--- config.mk ---
export PLATFORM = ihp-sg13g2
export DESIGN_NAME = wb_cmd_master
export DESIGN_NICKNAME = d
export VERILOG_FILES = /design/src/rtl/wb_cmd_master.sv
export SDC_FILE = /design/constraint.sdc
export NUM_CORES = 1
export LEC_CHECK = 0
export BUFFER_PORTS_ARGS = -buffer_cell sg13g2_buf_2
export CORE_ASPECT_RATIO = 0.7
export CORE_MARGIN = 20
export CORE_UTILIZATION = 55
export DETAILED_ROUTE_END_ITERATION = 8
export PLACE_DENSITY_LB_ADDON = 0.05
export SETUP_SLACK_MARGIN = 0.5
export SLEW_MARGIN = 5
export SYNTH_ARGS = -nofsm -noshare
export SYNTH_HDL_FRONTEND = slang
export SYNTH_SLANG_ARGS = --single-unit
--- constraint.sdc ---
create_clock -name wb_clk_i -period 2.1 [get_ports wb_clk_i]
set_input_delay 0.21 -clock wb_clk_i [delete_from_list [all_inputs] [get_ports wb_clk_i]]
set_output_delay 0.21 -clock wb_clk_i [all_outputs]
set_load 0.05 [all_outputs]
--- src/rtl/wb_cmd_master.sv ---
// Wishbone B4 classic single-transfer initiator: one command in, one bus cycle out,
// one response (read data + OK/ERR/TIMEOUT status) back on a valid/ready port.
module wb_cmd_master #(
    parameter int unsigned TIMEOUT_CYCLES = 255
) (
    input  logic        wb_clk_i,
    input  logic        wb_rst_i,
    input  logic        cmd_valid,
    output logic        cmd_ready,
    input  logic [31:0] cmd_adr,
    input  logic [31:0] cmd_dat,
    input  logic [3:0]  cmd_sel,
    input  logic        cmd_we,
    output logic        rsp_valid,
    input  logic        rsp_ready,
    output logic [31:0] rsp_dat,
    output logic [1:0]  rsp_status,
    output logic [31:0] wb_adr_o,
    output logic [31:0] wb_dat_o,
    input  logic [31:0] wb_dat_i,
    output logic [3:0]  wb_sel_o,
    output logic        wb_cyc_o,
    output logic        wb_stb_o,
    output logic        wb_we_o,
    input  logic        wb_ack_i,
    input  logic        wb_err_i,
    output logic [2:0]  wb_cti_o,
    output logic [1:0]  wb_bte_o
);
    localparam int unsigned CNT_W = $clog2(TIMEOUT_CYCLES + 1);
    localparam logic [CNT_W-1:0] CNT_LAST = CNT_W'(TIMEOUT_CYCLES - 32'd1);
    localparam logic [1:0] RSP_OK      = 2'b00;
    localparam logic [1:0] RSP_ERR     = 2'b01;
    localparam logic [1:0] RSP_TIMEOUT = 2'b10;

    typedef enum logic [1:0] {
        ST_IDLE = 2'b00,
        ST_BUS  = 2'b01,
        ST_RESP = 2'b10
    } state_t;

    state_t           state_r,      state_s;
    logic [CNT_W-1:0] cnt_r,        cnt_s;
    logic [31:0]      adr_r,        adr_s;
    logic [31:0]      dat_r,        dat_s;
    logic [3:0]       sel_r,        sel_s;
    logic             we_r,         we_s;
    logic             cyc_r,        cyc_s;
    logic             rsp_valid_r,  rsp_valid_s;
    logic [31:0]      rsp_dat_r,    rsp_dat_s;
    logic [1:0]       rsp_status_r, rsp_status_s;

    assign cmd_ready = (state_r == ST_IDLE) && !wb_rst_i;

    // Next-state and next-register values of the transfer sequencer
    always_comb begin
        state_s      = state_r;
        cnt_s        = cnt_r;
        adr_s        = adr_r;
        dat_s        = dat_r;
        sel_s        = sel_r;
        we_s         = we_r;
        cyc_s        = cyc_r;
        rsp_valid_s  = rsp_valid_r;
        rsp_dat_s    = rsp_dat_r;
        rsp_status_s = rsp_status_r;
        case (state_r)
            ST_IDLE: begin
                if (cmd_valid && cmd_ready) begin
                    adr_s   = cmd_adr;
                    dat_s   = cmd_dat;
                    sel_s   = cmd_sel;
                    we_s    = cmd_we;
                    cyc_s   = 1'b1;
                    cnt_s   = {CNT_W{1'b0}};
                    state_s = ST_BUS;
                end else begin
                    state_s = ST_IDLE;
                end
            end
            ST_BUS: begin
                // err outranks ack, and either outranks the timeout on the same edge
                if (wb_err_i) begin
                    cyc_s        = 1'b0;
                    we_s         = 1'b0;
                    rsp_valid_s  = 1'b1;
                    rsp_status_s = RSP_ERR;
                    rsp_dat_s    = 32'h0000_0000;
                    state_s      = ST_RESP;
                end else if (wb_ack_i) begin
                    cyc_s        = 1'b0;
                    we_s         = 1'b0;
                    rsp_valid_s  = 1'b1;
                    rsp_status_s = RSP_OK;
                    rsp_dat_s    = we_r ? 32'h0000_0000 : wb_dat_i;
                    state_s      = ST_RESP;
                end else if (cnt_r == CNT_LAST) begin
                    cyc_s        = 1'b0;
                    we_s         = 1'b0;
                    rsp_valid_s  = 1'b1;
                    rsp_status_s = RSP_TIMEOUT;
                    rsp_dat_s    = 32'h0000_0000;
                    state_s      = ST_RESP;
                end else begin
                    cnt_s = cnt_r + {{(CNT_W-1){1'b0}}, 1'b1};
                end
            end
            ST_RESP: begin
                if (rsp_ready) begin
                    rsp_valid_s = 1'b0;
                    state_s     = ST_IDLE;
                end else begin
                    state_s = ST_RESP;
                end
            end
            default: begin
                state_s     = ST_IDLE;
                cyc_s       = 1'b0;
                we_s        = 1'b0;
                rsp_valid_s = 1'b0;
            end
        endcase
    end

    // State and output registers with synchronous reset
    always_ff @(posedge wb_clk_i) begin
        if (wb_rst_i) begin
            state_r      <= ST_IDLE;
            cnt_r        <= {CNT_W{1'b0}};
            adr_r        <= 32'h0000_0000;
            dat_r        <= 32'h0000_0000;
            sel_r        <= 4'h0;
            we_r         <= 1'b0;
            cyc_r        <= 1'b0;
            rsp_valid_r  <= 1'b0;
            rsp_dat_r    <= 32'h0000_0000;
            rsp_status_r <= 2'b00;
        end else begin
            state_r      <= state_s;
            cnt_r        <= cnt_s;
            adr_r        <= adr_s;
            dat_r        <= dat_s;
            sel_r        <= sel_s;
            we_r         <= we_s;
            cyc_r        <= cyc_s;
            rsp_valid_r  <= rsp_valid_s;
            rsp_dat_r    <= rsp_dat_s;
            rsp_status_r <= rsp_status_s;
        end
    end

    assign wb_adr_o   = adr_r;
    assign wb_dat_o   = dat_r;
    assign wb_sel_o   = sel_r;
    assign wb_we_o    = we_r;
    assign wb_cyc_o   = cyc_r;
    assign wb_stb_o   = cyc_r;
    assign wb_cti_o   = 3'b000;
    assign wb_bte_o   = 2'b00;
    assign rsp_valid  = rsp_valid_r;
    assign rsp_dat    = rsp_dat_r;
    assign rsp_status = rsp_status_r;

endmodule

# Word level (Yosys, flattened, before mapping)
# Cells that the tools add are included.
# W data, S select, Z words.
dict set report totals {
  mem_count 0
  mem_bits_ro 0
  latchBits 0
  reg_bits 115
  output_inout_bits 112
  ramBits 0
  input_bits 107
}
dict set report classes {
  reduce_logical 11
  n_bitwise 2
  div_mod_pow 0
  multipliers 0
  eq_ne 9
  n_addsub 1
  n_lt_le_gt_ge 0
  shifts 0
  mux 29
}
# operator count
set ops {}
lappend ops {{$mux W32} 4}
lappend ops {{$mux W8} 4}
lappend ops {{$pmux W8 S2} 1}
lappend ops {{$mux W2} 6}
lappend ops {{$mux W1} 10}
lappend ops {{$pmux W1 S3} 3}
lappend ops {{$add A8 B1 Y8 const B} 1}
lappend ops {{$eq A8 B8 Y1 const B} 1}
lappend ops {{$ne A2 B2 Y1 const B} 4}
lappend ops {{$pmux W2 S3} 1}
lappend ops {{$reduce_and A3 Y1} 2}
lappend ops {{$reduce_and A5 Y1} 1}
lappend ops {{$ne A4 B4 Y1 const B} 1}
lappend ops {{$reduce_and A2 Y1} 2}
lappend ops {{$reduce_bool A3 Y1} 1}
lappend ops {{$eq A2 B1 Y1 const B} 1}
lappend ops {{$eq A2 B2 Y1 const B} 1}
lappend ops {{$logic_and A1 B1 Y1} 2}
lappend ops {{$logic_not A2 Y1} 1}
lappend ops {{$ne A2 B1 Y1 const B} 1}
lappend ops {{$not A1 Y1} 2}
lappend ops {{$reduce_bool A2 Y1} 1}
lappend ops {{$logic_not A1 Y1} 1}

# Logic depth before layout (Yosys ltp)
# Gate-level depths: netlist of run 1.
dict set report logic_depth {
  depth_word 5
  mapped_depth 6
  mapped_depth_nobuf 4
}

# Worst setup path before layout of run 1
# OpenSTA, ideal clock, no wires.
dict set report synth_path {
  kind {input to output}
  startpoint {input port wb_rst_i}
  endpoint {output port cmd_ready}
  path_slack_ns 0.906
  required_ns 1.890
  arrival_ns 0.984
  stages 4
  n_path_buf 3
  cell_sequence {buf_1 -> buf_8 -> buf_8 -> nor3_1}
}
dict set report synth_via {
  elab_chain_len 2
}
# element line
set synth_lines {}
lappend synth_lines {{start: declaration} 7} ;# input logic wb_rst_i,
lappend synth_lines {{$logic_not A1 Y1} 53} ;# assign cmd_ready = (state_r == ST_IDLE) && !wb_rst_i;
lappend synth_lines {{$logic_and A1 B1 Y1} 53}
lappend synth_lines {{end: declaration} 9} ;# output logic cmd_ready,
# Every way passes these cells.

# Final worst setup path of run 1
dict set report layout_path {
  startpoint {register cnt_r[4]}
  endpoint {register rsp_dat_r[4], in the netlist rsp_dat[4]}
}
dict set report layout_via {
  elab_chain_len 3
}
# element line
set layout_lines {}
lappend layout_lines {{start: declaration} 43} ;# logic [CNT_W-1:0] cnt_r, cnt_s;
lappend layout_lines {{start signal: assignment} 129} ;# cnt_r <= {CNT_W{1'b0}};
lappend layout_lines {{start signal: assignment} 140} ;# cnt_r <= cnt_s;
lappend layout_lines {{$eq A8 B8 Y1} 97} ;# end else if (cnt_r == CNT_LAST) begin
lappend layout_lines {{$reduce_bool A3 Y1 (no line)} -}
lappend layout_lines {{$reduce_and A2 Y1 (no line)} -}
lappend layout_lines {{end signal: assignment} 147} ;# rsp_dat_r <= rsp_dat_s;
lappend layout_lines {{end: declaration} 50} ;# logic [31:0] rsp_dat_r, rsp_dat_s;
# Every way passes these cells.
# A chain may end at the register's enable or synchronous reset.

==> results of run 1 <==
==> critical path, delay by kind of cell (launching register included) <==
family	cells	cell delay, ns
AOI/OAI and AO/OA	1	0.08
buffers and inverters	3	0.37
DFF	1	0.22
muxes	1	0.18
and+or+nand+nor	2	0.40
==> power by group through the flow <==
stage	logic, uW	clock network, uW	registers (uW)
after global routing	677	3310	3160
after global placement	623	0	3170
after CTS	636	3180	3150
after floorplan	261	0	3350
final	638	3160	3150
after detailed placement	631	0	3170
==> cell usage after synthesis (5+ instances only) <==
| cell | count |
|---|---|
| mux2_1 | 88 |
| nor2_1 | 8 |
| inv_1 | 8 |
| dfrbpq_1 | 115 |
| and2_1 | 33 |
| nand2_1 | 7 |
| mux2_2 | 13 |
| nor2b_1 | 103 |
| buf_8 | 5 |
| o21ai_1 | 6 |
| buf_2 | 11 |
| buf_1 | 18 |
| a21oi_1 | 8 |
==> per-stage QoR <==
| step | setup slack [ns] | cells | total power, uW | hold WS (ns) |
|---|---|---|---|---|
| floorplan | 0.906 | 580 | 3610 | 0.307 |
| global placement | 0.499 | 794 | 3790 | 0.295 |
| detailed placement | 0.439 | 794 | 3800 | 0.306 |
| CTS | 0.524 | 856 | 6970 | 0.00894 |
| global route | 0.600 | 860 | 7150 | 0.00794 |
| finish | 0.712 | 860 | 6950 | 0.0217 |
==> repair_timing <==
item | 4_1_cts | 5_1_grt
endpoints found under the setup margin | 0 | 15
resized for setup | 0 | 0
setup buffers | 0 | 4
==> cell type report <==
cell class                      instances  area [um^2]  area share, %
Inverter                                8         43.5          0.308
Timing Repair Buffer                  256         2270           16.1
Clock buffer                           49         1500           10.7
Multi-Input combinational cell        299         3730           26.4
Clock inverter                         13         70.8          0.501
Tie cell                              120          871           6.17
Sequential cell                       115         5630           39.9
==> layer usage <==
metal	GRT usage, %	wire length [um]	vias up
Metal3	15.5	9960	40
Metal5	0	0	-
Metal2	25.7	12800	1917
Metal4	0	259	0
Metal1	-	-	2294
==> sequential cells by signal (all words and copies together), names as in the netlist <==
signal and count:
wb_sel_o 4, wb_dat_o 32, wb_adr_o 32, rsp_status 2, rsp_valid 1, state_r 2, rsp_dat 32, wb_we_o 1
wb_cyc_o 1, cnt_r 8
==> worst min-delay path by stage <==
stage	from	to	slack, ns	depth (start not counted)
final	cmd_we	wb_we_o	0.02	3
after global routing	cmd_we	wb_we_o	0.008	3
after CTS	cmd_we	wb_we_o	0.009	3
after detailed placement	rsp_valid	rsp_valid	0.31	2
after global placement	rsp_valid	rsp_valid	0.30	2
after floorplan	cnt_r[7]	cnt_r[7]	0.31	2
==> cell families (layout without fill, tap and decap cells) <==
| family | Yosys count | after routing | synth area share (%) |
|---|---|---|---|
| AOI/OAI and AO/OA | 20 | 20 | 2.03 |
| xor gates and xnor gates | 5 | 5 | 0.732 |
| buffers and inverters | 46 | 326 | 5.47 |
| DFF | 115 | 115 | 56.8 |
| muxes | 101 | 101 | 18.7 |
| other | 2 | 120 | 0.146 |
| and+or+nand+nor | 173 | 173 | 16.1 |
==> results.yml, run 1 <==
status:
  status: "finished with violations"
  violations: "max-fanout violations"
clock_network:
  cts_buffer_depth: 3
  clock_latency_ns: 0.36
  clk_pin_slew_worst_paths_ns: 0.02
  cts_tree: "done"
  hold_buffers: 0
  cts_sinks: 115
  cts_made_buffers: 49
  root_buffer: "buf_8"
  htree_levels: 5
floorplan:
  fp.dieArea_um2: 30600
  rows: 29
  core_area_um2: 17600
  die_h_um: 152
  start_util_pct: 56.5
  io_pins: 219
  die_w_um: 201
  taps: 0
cells_and_area:
  drive_gt1_share_pct: 33.0
  final_common_cell: "buf_2"
  design_area_um2: 14100
  final_cell_mix: "214 x buf_2, 115 x dfrbpq_1, 115 x tiehi"
  num-fill-cells: 702
  finalNetCount: 956
  diodes: 0
  fin_util_pct: 80.4
  area_growth_pct: 42.4
setup_path:
  worstReg2RegEnd: "rsp_dat[4]"
  crit_end: "rsp_dat[4]"
  worst_setup_path_end_kind: "flip-flop"
  r2r.worst_path.cells: 7
  slowest_stage: "dfrbpq_1"
  arrival_ns: 1.63
  rrSetupSlack_ns: 0.71
  critPathMaxStageDelay_ns: 0.22
  timing.rr.start: "cnt_r[4]"
  path_cells: "and4_1, and4_2, o21ai_1, buf_2, buf_8, buf_1, mux2_1"
  crit_type: "reg -> reg"
  cp_max_fo: 8
  cp.required_ns: 2.34
  cp-startpoint: "cnt_r[4]"
  start_kind: "flip-flop"
timing:
  finalSetupViolCount: 0
  slew_viol_final: 0
  rsz0062_at_grt: "false"
  tightest_slew_ns: 0.293
  fin_crit_ns: 1.39
  drv_fanout: 1
  fmax_mhz: 721
  setup_tns_ns: 0
  hold_viol_final: 0
  finalCritPeriodShare_pct: 66.1
  slew_headroom_pct: 88.3
  clock_skew_ns: 0.00578
synth:
  synth-seq-cells: 115
  yosys_warnings: 1
  synthTopCellsByArea: "dfrbpq_1 57%, mux2_1 16%, nor2b_1 9.4%"
  synth_top_flop_cell: "dfrbpq_1"
  ys_seq_area_share_pct: 56.8
  synth_cells: 462
  syn_area_um2: 9920
  avgSynthCellArea_um2: 21.5
  synth_top_area_share_pct: 56.8
  yosys.area.top_type: "dfrbpq_1"
  ys_types: 36
run:
  drv_cap: 0
grt:
  grt_usage_pct: 10.0
  grt_pass1_wl_um: 34500
  grt_max_degree: 17
  antenna_found_initial: 0
  grt_pass1_vias: 4699
  grt_overflow: 0
route:
  routedWlPerCell_um: 26.8
  drc_errors: 0
  dr.first_iter.drc_count: 165
  ant_nets: 0
  vias: 4251
  drt_pass1_iterations: 4
  routed_wl_um: 23000
  vias_per_cell: 4.94
pwr:
  intPower_uw: 5640
  p_per_area_nw_per_um2: 492
  p_comb_share_pct: 9.2
  cellLeakagePower_uw: 0.329
  switching_share_pct: 18.8
  ir_worst_vdd_mv: 10.1
  clockPowerShare_pct: 45.5
  switching_power_uw: 1310
  pwr-share-seq_pct: 45.3
min_path:
  min_path_type: "in -> reg"
placed_design:
  gp_congestion: 0.558
  port_buffers: 213
  place_area_um2: 12500
  dp_hpwl_um: 18100
Power figures use the tool's default switching activity.
==> inputs of run 2 (changes only) <==
- CORE_UTILIZATION: 55 -> 46
- clock period: 2.1 -> 1.2 ns (I/O delays scaled with it)
==> run 2 against run 1 <==
Compared with the run above:
- the run still ends with max-fanout violations unresolved
- setup slack got worse by 0.66 ns
- first-iteration DRC count up 110%
- cell area grew 34%
- final cell count increased by 23%
- critical path depth is 1 lower
- non-clock buffer count is 201 higher
- combinational power grew to 2.9 times the previous value
- sequential cell count stayed put
- maximum frequency increased by 21%
- wire length grew 53%
- sequential power grew 79%
- largest cell class is now non-clock buffers
- largest power group unchanged
==> results.yml, run 2 (synthesis results as in run 1) <==
pwr:
  ir_worst_vdd_mv: 8.75
  pwr-share-seq_pct: 42.7
  intPower_uw: 10500
  clockPowerShare_pct: 43.0
  switching_share_pct: 20.1
  switching_power_uw: 2650
  cellLeakagePower_uw: 0.381
  p_per_area_nw_per_um2: 697
  p_comb_share_pct: 14.3
cells_and_area:
  drive_gt1_share_pct: 42.7
  fin_util_pct: 92.2
  diodes: 0
  area_growth_pct: 90.9
  final_cell_mix: "158 x buf_8, 127 x buf_1, 117 x buf_2"
  design_area_um2: 18900
  final_common_cell: "buf_8"
  finalNetCount: 1157
timing:
  fin_crit_ns: 1.15
  hold_viol_final: 0
  fmax_mhz: 871
  slew_viol_final: 0
  finalSetupViolCount: 0
  drv_fanout: 1
  clock_skew_ns: 0.00958
  rsz0062_at_grt: "true"
  setup_tns_ns: 0
  finalCritPeriodShare_pct: 95.7
  tightest_slew_ns: 0.219
  slew_headroom_pct: 91.3
setup_path:
  slowest_stage: "dfrbpq_2"
  arrival_ns: 1.39
  cp_max_fo: 8
  path_cells: "and4_1, and4_2, o21ai_1, buf_2, buf_8, mux2_2"
  critPathMaxStageDelay_ns: 0.18
  crit_type: "reg -> reg"
  start_kind: "flip-flop"
  cp.required_ns: 1.44
  cp.buffers_inverters: 2
  cp_top_family: "simple AND/OR/NAND/NOR gates"
  worst_setup_path_end_kind: "flip-flop"
floorplan:
  io_pins: 219
  fp.dieArea_um2: 35100
  die_w_um: 216
  start_util_pct: 48.3
  die_h_um: 163
  taps: 0
  core_area_um2: 20500
  rows: 31
placed_design:
  place_area_um2: 12800
  port_buffers: 213
  dp_hpwl_um: 19000
  gp_congestion: 0.573
status:
  violations: "max-fanout violations"
  status: "finished with violations"
grt:
  grt_pass1_vias: 5694
  grt_pass1_wl_um: 46600
  grt_usage_pct: 12.1
  antenna_found_initial: 0
  grt_overflow: 0
  grt_max_degree: 17
run:
  drv_cap: 0
clock_network:
  cts_sinks: 115
  clk_pin_slew_worst_paths_ns: 0.02
  htree_levels: 5
  cts_tree: "done"
  cts_made_buffers: 49
  clock_latency_ns: 0.37
  root_buffer: "buf_8"
  cts_buffer_depth: 3
route:
  vias_per_cell: 5.38
  dr.first_iter.drc_count: 350
  routed_wl_um: 35300
  routedWlPerCell_um: 33.2
  drt_pass1_iterations: 5
  vias: 5713
  drc_errors: 0
  ant_nets: 0
min_path:
  min_path_type: "in -> reg"
==> run 2: cell count changes in the layout (fill, tap and decap cells not counted), sizes merged <==
cell	change
buf	+131
dlygate4sd3	+70
==> run 2: routing by layer <==
metal / share of wire, % / track usage (%) / wire (um) / vias up
Metal1: - / - / - / 2693
Metal2: 58 / 33.0 / 20500 / 2790
Metal3: 37 / 16.5 / 13100 / 230
Metal4: 4.7 / 0.571 / 1670 / 0
Metal5: 0 / 0 / 0 / -
==> run 2: timing repair <==
item,CTS,global route
gates resized for setup,381,25
setup buffers,64,52
endpoints found under the setup margin,222,222
pin swaps,11,6
hold buffers,70,0
hold endpoints to repair,71,0
==> run 2: power by group through the flow <==
stage / Sequential [uW] / Clock [uW] / Combinational [uW]
floorplan: 5860 / 0 / 530
global placement: 5550 / 0 / 1120
detailed placement: 5550 / 0 / 1130
CTS: 5620 / 5560 / 1700
global route: 5650 / 5870 / 1960
finish: 5640 / 5670 / 1880
==> run 2: cell type report <==
| class | count | area [um^2] |
|---|---|---|
| flip-flops and latches | 115 | 5840 |
| clock inverters | 13 | 70.8 |
| repair buffers | 457 | 6800 |
| tie cells | 120 | 871 |
| clock buffers | 49 | 1500 |
| fillers | 426 | 1590 |
| multi-input cells | 299 | 3810 |
| inverters | 8 | 43.5 |
==> run 2: stage by stage <==
| stage | setup slack, ns | instances | power [uW] | hold WS (ns) |
|---|---|---|---|---|
| 2_1_floorplan | 0.134 | 580 | 6390 | 0.219 |
| 3_3_place_gp | 0.0360 | 813 | 6670 | 0.307 |
| 3_5_place_dp | 0.0321 | 813 | 6690 | 0.307 |
| 4_1_cts | 0.0842 | 1009 | 12900 | 0.00285 |
| 5_1_grt | -0.00617 | 1061 | 13500 | 0.00375 |
| 6_report | 0.0521 | 1061 | 13200 | 0.0214 |
==> run 2: path summary, 6_finish.rpt <==
path | to | from | slack [ns] | cells after the start
max | rsp_dat[24] | cnt_r[5] | 0.05 | 6
min | rsp_dat[22] | wb_dat_i[22] | 0.02 | 3
max reg2reg | rsp_dat[24] | cnt_r[5] | 0.05 | 6
min reg2reg | cnt_r[7] | cnt_r[7] | 0.32 | 2
==> run 2: worst min-delay path, stage by stage <==
cell,delay [ns]
buf_2,0.06
and2_1,0.06
mux2_1,0.10
==> inputs of run 3 (changes only) <==
==> constraint.sdc (replaced) <==
create_clock -name wb_clk_i -period 1.2 [get_ports wb_clk_i]
set_input_delay 0.06 -clock wb_clk_i [delete_from_list [all_inputs] [get_ports wb_clk_i]]
set_output_delay 0.06 -clock wb_clk_i [all_outputs]
set_load 0.05 [all_outputs]
==> run 3 against run 2 <==
Compared with the run above:
- the flow finishes with violations (max-fanout violations, negative setup slack)
- hold slack better by 0.032 ns
- maximum frequency decreased by 6.1%
- largest power group unchanged
- wire length up 19%
- critical path type unchanged
==> results.yml, run 3 (synthesis results as in run 1) <==
status:
  status: "finished with violations"
  violations: "max-fanout violations, negative setup slack"
grt:
  grt_max_degree: 17
  grt_use_metal3_pct: 17.7
  grt_pass1_vias: 5979
  gr-usage-metal2_pct: 36.0
  busiest_layer: "Metal2"
  grt_pass1_wl_um: 49700
  antenna_found_initial: 0
  grt_overflow: 0
  metal4_usage_pct: 0.673
  grt_usage_pct: 13.1
setup_path:
  arrival_ns: 1.46
  cp.buffers_inverters: 2
  worst_setup_path_end_kind: "flip-flop"
  path_cells: "and4_1, and4_2, o21ai_1, buf_8, buf_16, mux2_1"
  cp_top_family: "simple AND/OR/NAND/NOR gates"
  critPathMaxStageDelay_ns: 0.19
  start_kind: "flip-flop"
  crit_type: "reg -> reg"
  slowest_stage: "dfrbpq_2"
  cp_max_fo: 8
  cp.required_ns: 1.44
floorplan:
  taps: 0
  io_pins: 219
  die_w_um: 216
  rows: 31
  core_area_um2: 20500
  die_h_um: 163
  fp.dieArea_um2: 35100
  start_util_pct: 48.3
cells_and_area:
  finalNetCount: 1195
  design_area_um2: 19500
  fin_util_pct: 95.0
  final_common_cell: "buf_8"
  num-fill-cells: 335
  final_cell_mix: "157 x buf_8, 130 x buf_1, 120 x buf_2"
  instances_no_fill: 1099
  drive_gt1_share_pct: 41.4
  diodes: 0
  area_growth_pct: 96.7
clock_network:
  htree_levels: 5
  root_buffer: "buf_8"
  cts_buffer_depth: 3
  cts_tree: "done"
  cts_made_buffers: 49
  clock_latency_ns: 0.37
  clk_pin_slew_worst_paths_ns: 0.03
  cts_sinks: 115
pwr:
  ir_worst_vdd_mv: 8.71
  pwr-share-seq_pct: 41.9
  p_comb_share_pct: 14.8
  cellLeakagePower_uw: 0.367
  switching_power_uw: 2850
  intPower_uw: 10600
  p_per_area_nw_per_um2: 689
  clockPowerShare_pct: 43.2
  switching_share_pct: 21.2
timing:
  drv_fanout: 1
  setup_ws_ns: -0.0226
  fin_crit_ns: 1.22
  tightest_slew_ns: 0.247
  clock_skew_ns: 0.00951
  finalCritPeriodShare_pct: 102
  finalSetupViolCount: 23
  hold_viol_final: 0
  rsz0062_at_grt: "true"
  fmax_mhz: 818
  slew_viol_final: 0
  slew_headroom_pct: 90.1
placed_design:
  port_buffers: 213
  gp_congestion: 0.563
  dp_hpwl_um: 18800
  place_area_um2: 12700
  dp_cells: 806
route:
  ant_nets: 0
  drt_pass1_iterations: 5
  routedWlPerCell_um: 38.3
  vias: 6471
  routed_wl_um: 42100
  drc_errors: 0
  vias_per_cell: 5.89
  dr.first_iter.drc_count: 547
min_path:
  min_path_type: "in -> reg"
run:
  drv_cap: 0
[run 3: final timing paths]
path | startpoint | end | slack, ns | depth (start not counted)
hold / removal | wb_rst_i | rsp_valid | 0.05 | 3
setup reg to reg | cnt_r[4] | rsp_dat[4] | -0.02 | 6
setup / recovery | cnt_r[4] | rsp_dat[4] | -0.02 | 6
hold reg to reg | wb_we_o | wb_we_o | 0.36 | 2
[run 3: timing repair]
item,in CTS,in global routing
pin swaps,13,8
resized for setup,388,25
hold buffers,103,1
endpoints found under the hold margin,103,1
endpoints found under the setup margin,222,222
setup buffers,73,54
[run 3: power by group through the flow]
stage | clock network [uW] | logic (uW) | registers (uW)
3_3_place_gp | 0 | 1110 | 5550
2_1_floorplan | 0 | 518 | 5860
4_1_cts | 5570 | 1780 | 5620
5_1_grt | 5990 | 2070 | 5650
3_5_place_dp | 0 | 1120 | 5550
6_report | 5810 | 1990 | 5640
[run 3: cell type report]
class,count,area [um^2],share of cell area (%)
timing repair buffer,495,7360,37.7
clock buffer,49,1500,7.71
sequential,115,5840,29.9
multi-input combinational,299,3820,19.6
inverter,8,43.5,0.223
clock inverter,13,70.8,0.363
tie,120,871,4.46
[run 3: metal layers]
metal / up-vias / part of all wire, % / wire length (um)
Metal1: 2773 / - / -
Metal2: 3239 / 53 / 22500
Metal3: 449 / 37 / 15500
Metal4: 10 / 9.8 / 4110
Metal5: - / 0.040 / 17
[run 3: stage by stage]
stage | setup WS, ns | hold slack, ns | power [uW] | setup TNS, ns
final | -0.0226 | 0.0538 | 13400 | -0.227
after global routing | -0.0668 | 0.0500 | 13700 | -1.30
after CTS | 0.0940 | 0.000312 | 13000 | 0
after detailed placement | -0.000359 | 0.253 | 6680 | -0.000359
after global placement | 0.0251 | 0.252 | 6660 | 0
after floorplan | 0.134 | 0.159 | 6380 | 0
[run 3: worst register-to-register path, stage by stage (launching register included)]
cell and delay [ns]:
dfrbpq_2 0.19, and4_1 0.18, and4_2 0.18, o21ai_1 0.14, buf_8 0.16, buf_16 0.10
mux2_1 0.15
